[config.mk]
export PLATFORM = asap7
export DESIGN_NAME = ivs_frame_gen_flat
export DESIGN_NICKNAME = d
export VERILOG_FILES = /design/src/rtl/ivs_frame_gen_if.sv /design/src/rtl/ivs_frame_gen.sv /design/src/flat_wrapper.sv
export SDC_FILE = /design/constraint.sdc
export NUM_CORES = 1
export LEC_CHECK = 0
export ABC_AREA = 1
export BUFFER_PORTS_ARGS = -buffer_cell BUFx2_ASAP7_75t_R
export CORE_ASPECT_RATIO = 0.9
export CORE_MARGIN = 1
export CORE_UTILIZATION = 55
export CORNER = TC
export DETAILED_ROUTE_END_ITERATION = 8
export PLACE_DENSITY = 0.86
export SYNTH_ARGS = -nofsm -noshare
export SYNTH_HDL_FRONTEND = slang
export SYNTH_SLANG_ARGS = --single-unit
export TNS_END_PERCENT = 5
[constraint.sdc]
# times in ps, capacitances in fF
create_clock -name hclk -period 420 [get_ports hclk]
set_clock_uncertainty 20 [all_clocks]
set_input_delay 84 -clock hclk [delete_from_list [all_inputs] [get_ports hclk]]
set_output_delay 84 -clock hclk [all_outputs]
set_load 2 [all_outputs]
[src/rtl/ivs_frame_gen_if.sv]
// Pixel-address request channel between the IVS frame generator and the fetch/DMA stage.
// One beat moves on every cycle where req_valid and req_ready are both high.
interface ivs_frame_gen_if #(
  parameter int AW = 32
) ();
  logic          req_valid;
  logic          req_ready;
  logic [AW-1:0] req_addr;
  logic          req_eol;
  logic          req_eof;

  modport master (
    output req_valid,
    output req_addr,
    output req_eol,
    output req_eof,
    input  req_ready
  );

  modport slave (
    input  req_valid,
    input  req_addr,
    input  req_eol,
    input  req_eof,
    output req_ready
  );
endinterface

[src/rtl/ivs_frame_gen.sv]
// IVS raster frame generator: walks a width x height pixel window line by line and emits
// one byte address per accepted beat, with busy/done-irq/config-error status and a frame counter.
module ivs_frame_gen #(
  parameter int AW        = 32,
  parameter int DIM_W     = 16,
  parameter int BPP_BYTES = 4
) (
  input  logic             hclk,
  input  logic             hrst_n,
  input  logic             sw_rst,
  input  logic [31:0]      glb_ctrl,
  input  logic [AW-1:0]    cfg_par0,
  input  logic [31:0]      cfg_par1,
  input  logic [AW-1:0]    cfg_par2,
  ivs_frame_gen_if.master  req,
  output logic             busy,
  output logic             done_irq,
  output logic             cfg_err,
  output logic [15:0]      frm_cnt
);

  typedef enum logic [1:0] {
    IDLE = 2'd0,
    LOAD = 2'd1,
    RUN  = 2'd2,
    DONE = 2'd3
  } state_t;

  // Every flop of the block lives in one record so both reset sources clear it identically.
  typedef struct packed {
    state_t           state;
    logic             start_prev;
    logic [AW-1:0]    base;
    logic [AW-1:0]    stride;
    logic [AW-1:0]    line_base;
    logic [AW-1:0]    addr;
    logic [DIM_W-1:0] wid;
    logic [DIM_W-1:0] hgt;
    logic [DIM_W-1:0] x;
    logic [DIM_W-1:0] y;
    logic             valid;
    logic             eol;
    logic             eof;
    logic             busy;
    logic             done_irq;
    logic             cfg_err;
    logic [15:0]      frm_cnt;
  } regs_t;

  regs_t r;

  logic             start_edge;
  logic             handshake;
  logic [DIM_W-1:0] x_nxt;
  logic [DIM_W-1:0] y_nxt;
  logic [AW-1:0]    line_base_nxt;
  logic [AW-1:0]    addr_nxt;
  logic             eol_nxt;
  logic             eof_nxt;
  logic             unused_ctrl_bits;

  assign start_edge       = glb_ctrl[0] & ~r.start_prev;
  assign handshake        = r.valid & req.req_ready;
  assign unused_ctrl_bits = ^glb_ctrl[31:4];

  // Position and beat flags for the pixel after the one currently presented.
  always_comb begin
    // NOTE: every always_comb output gets a default first so no path leaves it unassigned (no latch).
    x_nxt         = r.x + DIM_W'(1);
    y_nxt         = r.y;
    line_base_nxt = r.line_base;
    addr_nxt      = r.addr + AW'(BPP_BYTES);
    if (r.eol) begin
      x_nxt         = '0;
      y_nxt         = r.y + DIM_W'(1);
      line_base_nxt = r.line_base + r.stride;
      addr_nxt      = line_base_nxt;
    end
    eol_nxt = (x_nxt == r.wid - DIM_W'(1));
    eof_nxt = eol_nxt && (y_nxt == r.hgt - DIM_W'(1));
  end

  // NOTE: sequential state uses non-blocking assignments only, so every flop samples pre-edge values.
  always_ff @(posedge hclk or negedge hrst_n) begin
    if (!hrst_n) begin
      r <= '0;
    end else if (sw_rst) begin
      r <= '0;
    end else begin
      r.start_prev <= glb_ctrl[0];
      if (glb_ctrl[3]) r.done_irq <= 1'b0;

      case (r.state)
        IDLE: begin
          if (start_edge) begin
            r.done_irq <= 1'b0;
            r.cfg_err  <= 1'b0;
            if ((cfg_par1[DIM_W-1:0] == '0) || (cfg_par1[2*DIM_W-1:DIM_W] == '0)) begin
              r.cfg_err <= 1'b1;
            end else begin
              r.base   <= cfg_par0;
              r.stride <= cfg_par2;
              r.wid    <= cfg_par1[DIM_W-1:0];
              r.hgt    <= cfg_par1[2*DIM_W-1:DIM_W];
              r.busy   <= 1'b1;
              r.state  <= LOAD;
            end
          end
        end

        LOAD: begin
          r.x         <= '0;
          r.y         <= '0;
          r.line_base <= r.base;
          r.addr      <= r.base;
          r.valid     <= 1'b1;
          r.eol       <= (r.wid == DIM_W'(1));
          r.eof       <= (r.wid == DIM_W'(1)) && (r.hgt == DIM_W'(1));
          r.state     <= RUN;
        end

        RUN: begin
          if (handshake) begin
            if (glb_ctrl[2]) begin
              r.valid <= 1'b0;
              r.eol   <= 1'b0;
              r.eof   <= 1'b0;
              r.busy  <= 1'b0;
              r.state <= IDLE;
            end else if (r.eof) begin
              r.valid <= 1'b0;
              r.eol   <= 1'b0;
              r.eof   <= 1'b0;
              r.state <= DONE;
            end else begin
              r.x         <= x_nxt;
              r.y         <= y_nxt;
              r.line_base <= line_base_nxt;
              r.addr      <= addr_nxt;
              r.eol       <= eol_nxt;
              r.eof       <= eof_nxt;
            end
          end
        end

        DONE: begin
          r.frm_cnt <= r.frm_cnt + 16'd1;
          if (glb_ctrl[1]) r.done_irq <= 1'b1;
          r.busy  <= 1'b0;
          r.state <= IDLE;
        end

        default: r.state <= IDLE;
      endcase
    end
  end

  assign req.req_valid = r.valid;
  assign req.req_addr  = r.addr;
  assign req.req_eol   = r.eol;
  assign req.req_eof   = r.eof;
  assign busy          = r.busy;
  assign done_irq      = r.done_irq;
  assign cfg_err       = r.cfg_err;
  assign frm_cnt       = r.frm_cnt;

endmodule

[src/flat_wrapper.sv]
// flat-port wrapper written by rule: the top's interface ports become plain ports
module ivs_frame_gen_flat 
#(
  parameter int AW        = 32,
  parameter int DIM_W     = 16,
  parameter int BPP_BYTES = 4
)
  (hclk, hrst_n, sw_rst, glb_ctrl, cfg_par0, cfg_par1, cfg_par2, busy, done_irq, cfg_err, frm_cnt, req_req_valid, req_req_addr, req_req_eol, req_req_eof, req_req_ready);
  ivs_frame_gen_if #(.AW(AW)) req_i ();
  input  logic hclk;
  input  logic hrst_n;
  input  logic sw_rst;
  input  logic [31:0] glb_ctrl;
  input  logic [AW-1:0] cfg_par0;
  input  logic [31:0] cfg_par1;
  input  logic [AW-1:0] cfg_par2;
  output logic busy;
  output logic done_irq;
  output logic cfg_err;
  output logic [15:0] frm_cnt;
  output wire logic [$bits(req_i.req_valid)-1:0] req_req_valid;
  output wire logic [$bits(req_i.req_addr)-1:0] req_req_addr;
  output wire logic [$bits(req_i.req_eol)-1:0] req_req_eol;
  output wire logic [$bits(req_i.req_eof)-1:0] req_req_eof;
  input wire logic [$bits(req_i.req_ready)-1:0] req_req_ready;
  assign req_req_valid = req_i.req_valid;
  assign req_req_addr = req_i.req_addr;
  assign req_req_eol = req_i.req_eol;
  assign req_req_eof = req_i.req_eof;
  assign req_i.req_ready = req_req_ready;
  ivs_frame_gen #(.AW(AW), .DIM_W(DIM_W), .BPP_BYTES(BPP_BYTES)) u_core (.hclk(hclk), .hrst_n(hrst_n), .sw_rst(sw_rst), .glb_ctrl(glb_ctrl), .cfg_par0(cfg_par0), .cfg_par1(cfg_par1), .cfg_par2(cfg_par2), .req(req_i), .busy(busy), .done_irq(done_irq), .cfg_err(cfg_err), .frm_cnt(frm_cnt));
endmodule
[asap7_excerpts/config.mk]
# From asap7/config.mk (excerpt)
# A value set with ?= is a default, which the design's own settings replace.
export DONT_USE_CELLS          = *x1p*_ASAP7* *xp*_ASAP7*
export DONT_USE_CELLS          += SDF* ICG*
export PLACE_DENSITY ?= 0.60
export MIN_ROUTING_LAYER       ?= M2
export MIN_CLK_ROUTING_LAYER   ?= M4
export MAX_ROUTING_LAYER       ?= M7
[asap7_excerpts/tech.lef]
# From asap7/lef/asap7_tech_1x_201209.lef (excerpt)
LAYER M1
  TYPE ROUTING ;
  DIRECTION VERTICAL ;
  PITCH 0.036 ;
  WIDTH 0.018 ;
END M1
LAYER M2
  TYPE ROUTING ;
  DIRECTION HORIZONTAL ;
  WIDTH 0.018 ;
  PITCH 0.045 0.036 ;
END M2
LAYER M3
  TYPE ROUTING ;
  DIRECTION VERTICAL ;
  PITCH 0.036 ;
  WIDTH 0.018 ;
END M3
LAYER M4
  TYPE ROUTING ;
  DIRECTION HORIZONTAL ;
  PITCH 0.048 ;
  WIDTH 0.024 ;
END M4
LAYER M5
  TYPE ROUTING ;
  DIRECTION VERTICAL ;
  PITCH 0.048 ;
  WIDTH 0.024 ;
END M5
LAYER M6
  TYPE ROUTING ;
  DIRECTION HORIZONTAL ;
  PITCH 0.064 ;
  WIDTH 0.032 ;
END M6
LAYER M7
  TYPE ROUTING ;
  DIRECTION VERTICAL ;
  PITCH 0.064 ;
  WIDTH 0.032 ;
  TYPE ROUTING ;
  DIRECTION VERTICAL ;
END M7
# From asap7/lef/asap7sc7p5t_28_R_1x_220121a.lef (excerpt)
SITE asap7sc7p5t
  CLASS CORE ;
  SIZE 0.054 BY 0.270 ;
END asap7sc7p5t
[asap7_excerpts/setRC.tcl]
# From asap7/setRC.tcl (excerpt)
# kohm/um and fF/um, for estimates until the routed wires are extracted.
set_layer_rc -layer M2 -resistance 4.62311E-02 -capacitance 1.84542E-01
set_layer_rc -layer M3 -resistance 3.63251E-02 -capacitance 1.53955E-01
set_layer_rc -layer M4 -resistance 2.03083E-02 -capacitance 1.89434E-01
set_layer_rc -layer M5 -resistance 1.93005E-02 -capacitance 1.71593E-01
set_layer_rc -layer M6 -resistance 1.18619E-02 -capacitance 1.76146E-01
set_layer_rc -layer M7 -resistance 1.25311E-02 -capacitance 1.47030E-01
set_wire_rc -signal -resistance 3.23151E-02 -capacitance 1.73323E-01
set_wire_rc -clock -resistance 5.13971E-02 -capacitance 1.44549E-01
[asap7_excerpts/cells.lib]
/* Parts of the Liberty data used for synthesis and timing (excerpt, values as in the source).
   Cells: for some kinds of gate, the type with the most instances after synthesis. It also covers
   part of the worst setup path after layout. Delay tables are given for some arcs of that path.
   Units and nominal conditions, the same in each file, are given once. Everything else is left out.
   */
/* asap7/lib/NLDM/asap7sc7p5t_AO_RVT_TT_nldm_211120.lib.gz */
library (asap7sc7p5t_AO_RVT_TT_nldm_211120) {
  delay_model : table_lookup;
  capacitive_load_unit (1,ff);
  leakage_power_unit : "1pW";
  time_unit : "1ps";
  voltage_unit : "1V";
  nom_temperature : 25;
  nom_voltage : 0.7;
  operating_conditions (PVT_0P7V_25C) {
    process : 1;
    temperature : 25;
    voltage : 0.7;
  }
  cell (AO21x1_ASAP7_75t_R) {
    area : 0.08748;
    leakage_power () {
      value : 121.333;
    }
    pin (Y) {
      direction : output;
      function : "(A1 * A2) + (B)";
    }
    pin (A1) {
      direction : input;
      capacitance : 0.556025;
    }
    pin (A2) {
      direction : input;
      capacitance : 0.57002;
    }
    pin (B) {
      direction : input;
      capacitance : 0.570737;
    }
  }
}
/* asap7/lib/NLDM/asap7sc7p5t_INVBUF_RVT_TT_nldm_220122.lib.gz */
library (asap7sc7p5t_INVBUF_RVT_TT_nldm_211120) {
  lu_table_template (delay_template_7x7_x1) {
    variable_1 : input_net_transition;
    variable_2 : total_output_net_capacitance;
  }
  cell (INVx1_ASAP7_75t_R) {
    area : 0.04374;
    leakage_power () {
      value : 51.1588;
    }
    pin (Y) {
      direction : output;
      function : "!A";
      timing () {
        related_pin : "A";
        timing_sense : negative_unate;
        timing_type : combinational;
        cell_rise (delay_template_7x7_x1) {
          index_1 ("5, 10, 20, 40, 80, 160, 320");
          index_2 ("0.72, 1.44, 2.88, 5.76, 11.52, 23.04, 46.08");
          values ( \
            "6.90715, 9.84125, 15.5755, 26.9756, 49.6911, 95.0852, 185.841", \
            "8.69936, 11.6159, 17.3129, 28.738, 51.4415, 96.774, 187.526", \
            "11.5932, 15.2686, 21.1646, 32.4575, 55.0418, 100.506, 191.151", \
            "15.6899, 20.6986, 28.2361, 39.9619, 62.513, 107.798, 198.791", \
            "21.0838, 28.1233, 38.7407, 54.3196, 77.9532, 123.03, 213.516", \
            "28.5652, 38.3047, 53.061, 74.7708, 106.1, 154.007, 243.749", \
            "38.8422, 52.0426, 72.259, 102.852, 146.785, 210.057, 305.864" \
          );
        }
      }
    }
    pin (A) {
      direction : input;
      capacitance : 0.619928;
    }
  }
}
/* asap7/lib/NLDM/asap7sc7p5t_SEQ_RVT_TT_nldm_220123.lib */
library (asap7sc7p5t_SEQ_RVT_TT_nldm_220123) {
  cell (DFFASRHQNx1_ASAP7_75t_R) {
    area : 0.37908;
    leakage_power () {
      value : 288.555;
    }
    pin (QN) {
      direction : output;
      function : "IQN";
    }
    pin (CLK) {
      direction : input;
      capacitance : 0.462899;
    }
    pin (D) {
      direction : input;
      capacitance : 0.561679;
    }
    pin (RESETN) {
      direction : input;
      capacitance : 0.73979;
    }
    pin (SETN) {
      direction : input;
      capacitance : 1.07945;
    }
    ff (IQN,IQNN) {
      clear : "!SETN";
      clocked_on : "CLK";
      next_state : "!D";
      preset : "!RESETN";
    }
  }
}
/* asap7/lib/NLDM/asap7sc7p5t_SIMPLE_RVT_TT_nldm_211120.lib.gz */
library (asap7sc7p5t_SIMPLE_RVT_TT_nldm_211120) {
  lu_table_template (delay_template_7x7_x1) {
    variable_1 : input_net_transition;
    variable_2 : total_output_net_capacitance;
  }
  cell (NAND3x1_ASAP7_75t_R) {
    area : 0.16038;
    pin (Y) {
      direction : output;
      function : "(!A) + (!B) + (!C)";
      timing () {
        related_pin : "A";
        timing_sense : negative_unate;
        timing_type : combinational;
        cell_fall (delay_template_7x7_x1) {
          index_1 ("5, 10, 20, 40, 80, 160, 320");
          index_2 ("0.72, 1.44, 2.88, 5.76, 11.52, 23.04, 46.08");
          values ( \
            "7.00636, 9.10444, 13.1814, 21.2321, 37.3035, 69.4216, 133.634", \
            "8.51117, 10.5822, 14.6369, 22.7354, 38.8542, 70.974, 135.207", \
            "10.548, 13.2876, 17.7969, 25.8329, 41.9126, 73.9065, 138.127", \
            "13.0771, 16.8545, 22.8364, 32.2364, 48.2353, 80.3468, 144.316", \
            "15.7842, 20.8201, 29.0211, 41.6064, 60.9784, 93.1158, 156.771", \
            "18.0576, 25.0637, 36.195, 53.3133, 79.241, 117.729, 181.637", \
            "19.0048, 28.351, 43.2832, 66.4655, 101.282, 153.941, 232.671" \
          );
        }
      }
    }
    pin (A) {
      direction : input;
      capacitance : 1.29358;
    }
    pin (B) {
      direction : input;
      capacitance : 1.26033;
    }
    pin (C) {
      direction : input;
      capacitance : 1.208;
    }
  }
  cell (NOR2x1_ASAP7_75t_R) {
    area : 0.08748;
    pin (Y) {
      direction : output;
      function : "(!A * !B)";
      timing () {
        related_pin : "B";
        timing_sense : negative_unate;
        timing_type : combinational;
        cell_rise (delay_template_7x7_x1) {
          index_1 ("5, 10, 20, 40, 80, 160, 320");
          index_2 ("0.72, 1.44, 2.88, 5.76, 11.52, 23.04, 46.08");
          values ( \
            "8.21993, 11.1629, 16.8677, 28.0452, 50.4656, 95.2178, 184.709", \
            "9.71345, 12.7294, 18.3724, 29.6078, 52.0548, 96.8005, 186.4", \
            "12.2779, 15.8252, 21.623, 32.8967, 55.2697, 99.886, 189.438", \
            "15.6756, 20.4139, 27.8606, 39.4473, 61.8779, 106.531, 195.971", \
            "19.9003, 26.358, 36.3008, 51.8688, 75.5422, 120.47, 208.914", \
            "25.2662, 33.8815, 47.4124, 68.0857, 99.8104, 147.629, 237.408", \
            "31.9081, 43.0836, 61.2083, 89.1961, 132.093, 195.567, 292.277" \
          );
        }
      }
    }
    pin (A) {
      direction : input;
      capacitance : 1.00136;
    }
    pin (B) {
      direction : input;
      capacitance : 1.01718;
    }
  }
}
Yosys cells after proc, flatten, opt, wreduce, memory -nomap -nowiden
Cells that the tools add are included.
{"block": "classes", "n_eq_ne": 16, "n_bitwise": 3, "n_addsub": 7, "reduce_logical": 19, "n_mux": 38}
{"cell": "two-way mux 64 bit", "count": 6}
{"cell": "two-way mux 32 bit", "count": 7}
{"cell": "two-way mux 217 bit", "count": 1}
{"cell": "one-hot mux 64 bit (2 select lines)", "count": 1}
{"cell": "one-hot mux 35 bit (2 select lines)", "count": 1}
{"cell": "adder 16 x 1 -> 16 bit (second input constant)", "count": 3}
{"cell": "two-way mux 16 bit", "count": 3}
{"cell": "two-way mux 36 bit", "count": 1}
{"cell": "adder 32 x 3 -> 32 bit (second input constant)", "count": 1}
{"cell": "adder 32 bit", "count": 1}
{"cell": "equality test 16 x 1 -> 1 bit (second input constant)", "count": 2}
{"cell": "equality test 16 bit", "count": 2}
{"cell": "zero test 16 bit", "count": 2}
{"cell": "subtractor 16 x 1 -> 16 bit (second input constant)", "count": 2}
{"cell": "two-way mux 2 bit", "count": 6}
{"cell": "!= test 3 bit (second input constant)", "count": 4}
{"cell": "AND reduction 5 bit", "count": 2}
{"cell": "!= test 3 x 2 -> 1 bit (second input constant)", "count": 3}
{"cell": "one-hot mux 2 bit (4 select lines)", "count": 1}
{"cell": "AND reduction 4 bit", "count": 2}
{"cell": "two-way mux 1 bit", "count": 7}
{"cell": "two-way mux 3 bit", "count": 2}
{"cell": "AND reduction 3 bit", "count": 2}
{"cell": "nonzero test 2 bit", "count": 3}
{"cell": "14 further kinds", "count": 18}
{"block": "word_totals", "input_bits": 132, "regBits": 217, "output_inout_bits": 54, "elab_cells": 100}

Logic depth before layout (Yosys ltp)
{"block": "logic_depth", "depth_word": 9, "ltp_mapped": 15}

Least setup slack after synthesis
No wires, ideal clock.
{"block": "synth_path", "path_kind": "register to register", "start": "register u_core.r[150] in the netlist's numbering", "end": "register u_core.r, in the netlist u_core.req.req_addr[22]", "slack_ps": 30.7, "period_less_slack_ps": 389.3, "n_path_buf": 0, "required_ps": 378.1, "setup_time_ps": 21.9, "arrival_ps": 347.3, "stages_incl_launch_ff": 16, "cell_sequence": "DFFASRHQNx1 NOR2x1 FAx1 INVx1 AND2x2 INVx1 AOI21x1 AOI21x1 NOR2x1 OAI21x1 NAND2x1 OR2x2 NAND2x1 AOI21x1 AO21x1 NAND2x1"}
{"block": "synth_via", "elab_chain_cells": 7}
{"item": "from (decl)", "line": "ivs_frame_gen.sv:50", "rtl": "regs_t r;"}
{"item": "adder 32 bit", "line": "ivs_frame_gen.sv:76", "rtl": "line_base_nxt = r.line_base + r.stride;"}
{"item": "two-way mux 32 bit", "line": "ivs_frame_gen.sv:73", "rtl": "if (r.eol) begin"}
{"item": "two-way mux 64 bit", "line": "ivs_frame_gen.sv:130", "rtl": "end else if (r.eof) begin"}
{"item": "two-way mux 64 bit", "line": "ivs_frame_gen.sv:124", "rtl": "if (glb_ctrl[2]) begin"}
{"item": "two-way mux 64 bit", "line": "ivs_frame_gen.sv:123", "rtl": "if (handshake) begin"}
{"item": "one-hot mux 64 bit (2 select lines)", "line": "ivs_frame_gen.sv:93", "rtl": "case (r.state)"}
{"item": "two-way mux 217 bit", "line": "ivs_frame_gen.sv:87", "rtl": "end else if (sw_rst) begin"}
No other way between the ends. The select of a mux whose other input is x is not followed.
A chain may end at the register's enable or synchronous reset.

Final worst setup path
{"block": "layout_path", "start": "register u_core.r[150] in the netlist's numbering", "end": "register u_core.r, in the netlist u_core.req.req_addr[26]"}
Same word-level chain as after synthesis.

Cells and area after synthesis, for the excerpt's cell types
{"cell": "INVx1", "count": 268, "total_area_um2": 11.722}
{"cell": "DFFASRHQNx1", "count": 217, "total_area_um2": 82.260}
{"cell": "AO21x1", "count": 202, "total_area_um2": 17.671}
{"cell": "NOR2x1", "count": 141, "total_area_um2": 12.335}
{"cell": "NAND3x1", "count": 20, "total_area_um2": 3.208}
{"cell": "other types (38)", "count": 962, "total_area_um2": 103.970}
{"cell": "all cells", "count": 1810, "total_area_um2": 231.166}

Cell delays on the worst setup path of the routed design
Extracted parasitics: loads include the wires, and delays are computed at the effective capacitance, not at the whole load.
{"block": "layout_launch", "path_kind": "register to register", "launch_clk_at_ps": 82.0}
{"cell": "DFFASRHQNx1", "arc": "CLK -> QN", "edges": "rise -> fall", "input_wire_delay_ps": 0.0, "input_transition_ps": 16.0, "fanout": 2, "load_cap_fF": 1.88, "arc_delay_ps": 64.6, "out_arrival_ps": 146.6}
{"cell": "NOR2x1", "arc": "B -> Y", "edges": "fall -> rise", "input_wire_delay_ps": 0.2, "input_transition_ps": 31.5, "fanout": 3, "load_cap_fF": 3.02, "arc_delay_ps": 25.7, "out_arrival_ps": 172.5}
{"cell": "FAx1", "arc": "CI -> CON", "edges": "rise -> fall", "input_wire_delay_ps": 0.2, "input_transition_ps": 34.5, "fanout": 1, "load_cap_fF": 0.79, "arc_delay_ps": 23.4, "out_arrival_ps": 196.1}
{"cell": "INVx1", "arc": "A -> Y", "edges": "fall -> rise", "input_wire_delay_ps": 0.1, "input_transition_ps": 27.8, "fanout": 2, "load_cap_fF": 1.33, "arc_delay_ps": 16.7, "out_arrival_ps": 212.8}
{"cell": "AND2x2", "arc": "A -> Y", "edges": "rise -> rise", "input_wire_delay_ps": 0.1, "input_transition_ps": 19.0, "fanout": 1, "load_cap_fF": 0.66, "arc_delay_ps": 21.0, "out_arrival_ps": 233.9}
{"cell": "INVx1", "arc": "A -> Y", "edges": "rise -> fall", "input_wire_delay_ps": 0.0, "input_transition_ps": 8.8, "fanout": 2, "load_cap_fF": 1.73, "arc_delay_ps": 10.6, "out_arrival_ps": 244.6}
{"cell": "AOI21x1", "arc": "A2 -> Y", "edges": "fall -> rise", "input_wire_delay_ps": 0.1, "input_transition_ps": 14.3, "fanout": 3, "load_cap_fF": 3.63, "arc_delay_ps": 24.0, "out_arrival_ps": 268.7}
{"cell": "AOI21x1", "arc": "A2 -> Y", "edges": "rise -> fall", "input_wire_delay_ps": 0.5, "input_transition_ps": 38.9, "fanout": 2, "load_cap_fF": 2.47, "arc_delay_ps": 20.1, "out_arrival_ps": 289.3}
{"cell": "BUFx6f", "arc": "A -> Y", "edges": "fall -> fall", "input_wire_delay_ps": 0.2, "input_transition_ps": 24.8, "fanout": 2, "load_cap_fF": 2.04, "arc_delay_ps": 22.0, "out_arrival_ps": 311.6}
{"cell": "OAI21x1", "arc": "A2 -> Y", "edges": "fall -> rise", "input_wire_delay_ps": 0.1, "input_transition_ps": 7.3, "fanout": 3, "load_cap_fF": 3.62, "arc_delay_ps": 22.2, "out_arrival_ps": 333.8}
{"cell": "NAND3x1", "arc": "A -> Y", "edges": "rise -> fall", "input_wire_delay_ps": 0.5, "input_transition_ps": 39.3, "fanout": 2, "load_cap_fF": 2.28, "arc_delay_ps": 20.1, "out_arrival_ps": 354.3}
{"cell": "AO21x1", "arc": "A1 -> Y", "edges": "fall -> fall", "input_wire_delay_ps": 0.3, "input_transition_ps": 26.0, "fanout": 1, "load_cap_fF": 1.19, "arc_delay_ps": 28.0, "out_arrival_ps": 382.7}
{"cell": "NAND2x1", "arc": "B -> Y", "edges": "fall -> rise", "input_wire_delay_ps": 0.1, "input_transition_ps": 13.2, "fanout": 2, "load_cap_fF": 2.31, "arc_delay_ps": 17.7, "out_arrival_ps": 400.5}
{"cell": "AO21x1", "arc": "A1 -> Y", "edges": "rise -> rise", "input_wire_delay_ps": 0.5, "input_transition_ps": 28.2, "fanout": 1, "load_cap_fF": 1.42, "arc_delay_ps": 24.5, "out_arrival_ps": 425.4}
{"cell": "NOR2x1", "arc": "B -> Y", "edges": "rise -> fall", "input_wire_delay_ps": 0.2, "input_transition_ps": 17.9, "fanout": 1, "load_cap_fF": 1.08, "arc_delay_ps": 12.6, "out_arrival_ps": 438.2}
{"cell": "OAI21x1", "arc": "A2 -> Y", "edges": "fall -> rise", "input_wire_delay_ps": 0.1, "input_transition_ps": 17.3, "fanout": 1, "load_cap_fF": 0.61, "arc_delay_ps": 13.0, "out_arrival_ps": 451.3}
{"block": "layout_path_end", "arrival_ps": 451.4, "required_ps": 461.7, "slack_ps": 10.4}

==> qor.yml <==
die_w_microns: 23.61
first_pass_iters: 4
setup_violations: 0
routed_wl_microns: 4999
leakagePower_nw: 188.4
preCtsSetupSlack_ps: 7.716
start_kind: "flop"
hp-class: "input port to asynchronous set/reset pin"
yosysTopAreaCellShare_pct: 35.58
cp.arrival_ps: 451
htree_levels: 1
clk_latency_ps: 84
crit_start: "u_core.r[150]"
final_common_cell: "INVx1"
routed_via_density: 7.435
vias: 16960
multi_input_area_sq_um: 127.9
outcome: "completed"
globalplace.congestion: 0.5772
synth.avg_cell_area_sq_um: 0.1277
diodes: 0
setup.worst_path.end: "u_core.req.req_addr[26]"
cts_buffers: 14
synth_area_sq_um: 231.2
grt_max_degree: 111
postCtsResizedCells: 0
synth_warnings: 1
initial_core_util_pct: 55.97
hold_viol_final: 0
ys_seq_area_share_pct: 35.58
nets: 2264
dieArea_sq_um: 506.4
setup_tns_ps: 0
chipHeight_microns: 21.45
synth_area_leaders: "DFFASRHQNx1, AO21x1, XOR2x2, NOR2x1, INVx1"
drtIter0Drc: 482
fmax_mhz: 2441
nFillCells: 2002
critPathKind: "flop to flop"
p_total_mw: 2.315
place_inst: 2253
grt_pass1_wl_microns: 7872
final_cell_mix: "INVx1, DFFASRHQNx1, TIEHIx1, AO21x1, BUFx2"
rr_startpoint: "u_core.r[150]"
drive_above_1_share_pct: 24.03
worst_slew_pin_slew_ps: 222.2
fin_ws_ps: 10.38
core_area_sq_um: 413.0
drv_cap: 0
critical_path_peak_fanout: 3
slew_headroom_pct: 30.56
final_cells: 2281
cts_tree: "done"
grt_usage_pct: 11.79
antenna_left: 0
ys_types: 43
wl_per_cell_microns: 2.192
setup.worst_path.end_class: "flop"
vdd.ir_drop.worst_mv: 5.991
area_growth_pct: 11.61
powerDensity_nw_per_um2: 8974
hpwl_microns: 3772
final.min_clock_period_ps: 409.6
cts-root-buf: "BUFx8"
yosys.area.top_type: "DFFASRHQNx1"
r2r-end: "u_core.req.req_addr[26]"
r2r_cells: 15
synth_cells: 1810
finalMaxSlewViolations: 0
io_pins: 186
grt_overflow: 0
cts_sinks: 217
cts.clk_slew.worst_paths_ps: 21
worst_hold_slack_ps: 10.22
fin_crit_sh_pct: 97.53
drc_errors: 0
clockBufferDepth: 3
port_buffers: 157
ff_latch_area_sq_um: 82.26
grt_pass1_vias: 15600
synth_seq_cells: 217
fp-row-count: 71
required_ps: 462
ff2ff_setup_slack_ps: 10
layout make-up:
class / instances / share of cell area [%]
clock inverters: 8 / 0.3447
well taps: 142 / 1.605
multi-input cells: 1200 / 49.57
tie cells: 217 / 3.679
clock buffers: 16 / 1.775
inverters: 276 / 4.747
flip-flops and latches: 217 / 31.88
repair buffers: 205 / 6.392
synth_stat cells, drive strengths merged:
master       n
INV        276
DFFASRHQN  217
AO21       202
NOR2       151
NAND2      138
AND3       129
BUF        116
AND2       112
XOR2        93
AOI21       90
OAI21       69
OAI22       40
AO22        26
NAND3       25
OA21        21
AO32        19
OR3         15
XNOR2       14
NOR3        13
OR2          9
OR4          9
AND4         7
AOI22        4
AOI221       3
AND5         2
AO221        2
OA211        2
OR5          2
AOI211       1
FA           1
MAJ          1
TIEHI        1
repair_timing:
action,CTS,global route
setup buffers,0,1
hold buffers,2,1
hold endpoints to repair,54,3
endpoints found under the setup margin,0,4
critical path: stages, from the launching register on:
cell         delay, ps
DFFASRHQNx1         65
NOR2x1              26
FAx1                23
INVx1               17
AND2x2              21
INVx1               11
AOI21x1             24
AOI21x1             20
BUFx6f              22
OAI21x1             22
NAND3x1             20
AO21x1              28
NAND2x1             18
AO21x1              24
NOR2x1              13
OAI21x1             13
per-layer routing:
metal,routed length [microns],vias to the layer above,GRT usage [%]
M1,-,6283,-
M2,1748,9276,28.04
M3,2495,1267,24.69
M4,609,130,2.657
M5,140,4,1.981
M6,6,0,0
M7,0,-,0
flip-flops by register name, indices dropped and copies added, names as in the netlist:
register              count
u_core.req.req_addr      32
u_core.req.req_eol        1
u_core.frm_cnt           16
u_core.r                163
u_core.done_irq           1
u_core.req.req_eof        1
u_core.req.req_valid      1
u_core.cfg_err            1
u_core.busy               1
power by group:
| part | internal [mW] | total (mW) | switching (mW) |
|---|---|---|---|
| Clock | 0.240 | 0.470 | 0.230 |
| Combinational | 0.503 | 1.17 | 0.666 |
| Sequential | 0.572 | 0.675 | 0.104 |
| Total | 1.31 | 2.32 | 1.00 |
through the flow:
step	util (%)	instance area, sq um
finish	62.46	258.0
global route	62.46	258.0
CTS	62.42	257.8
detailed placement	61.06	252.2
global placement	61.06	252.2
floorplan	-	240.6
kinds of logic after synthesis:
| family | Yosys count | synth area share, % |
|---|---|---|
| AO/OA/AOI/OAI | 479 | 22.37 |
| XOR/XNOR | 107 | 7.442 |
| adder cells (fa/ha/maj) | 2 | 0.1451 |
| buffers and inverters | 392 | 9.076 |
| flip-flops | 217 | 35.58 |
| other | 1 | 0.01892 |
| AND/OR/NAND/NOR | 612 | 25.36 |
how the worst min path moves through the flow:
stage / from / endpoint / slack [ps]
4_1_cts: hrst_n / u_core.r[170] / 3
3_5_place_dp: u_core.req.req_addr[18] / u_core.req.req_addr[18] / 38
6_report: hrst_n / u_core.r[167] / 10
5_1_grt: cfg_par0[24] / u_core.r[206] / 9
3_3_place_gp: u_core.req.req_addr[14] / u_core.req.req_addr[14] / 38
2_1_floorplan: u_core.req.req_addr[19] / u_core.req.req_addr[19] / 36
Power figures use the tool's default switching activity.
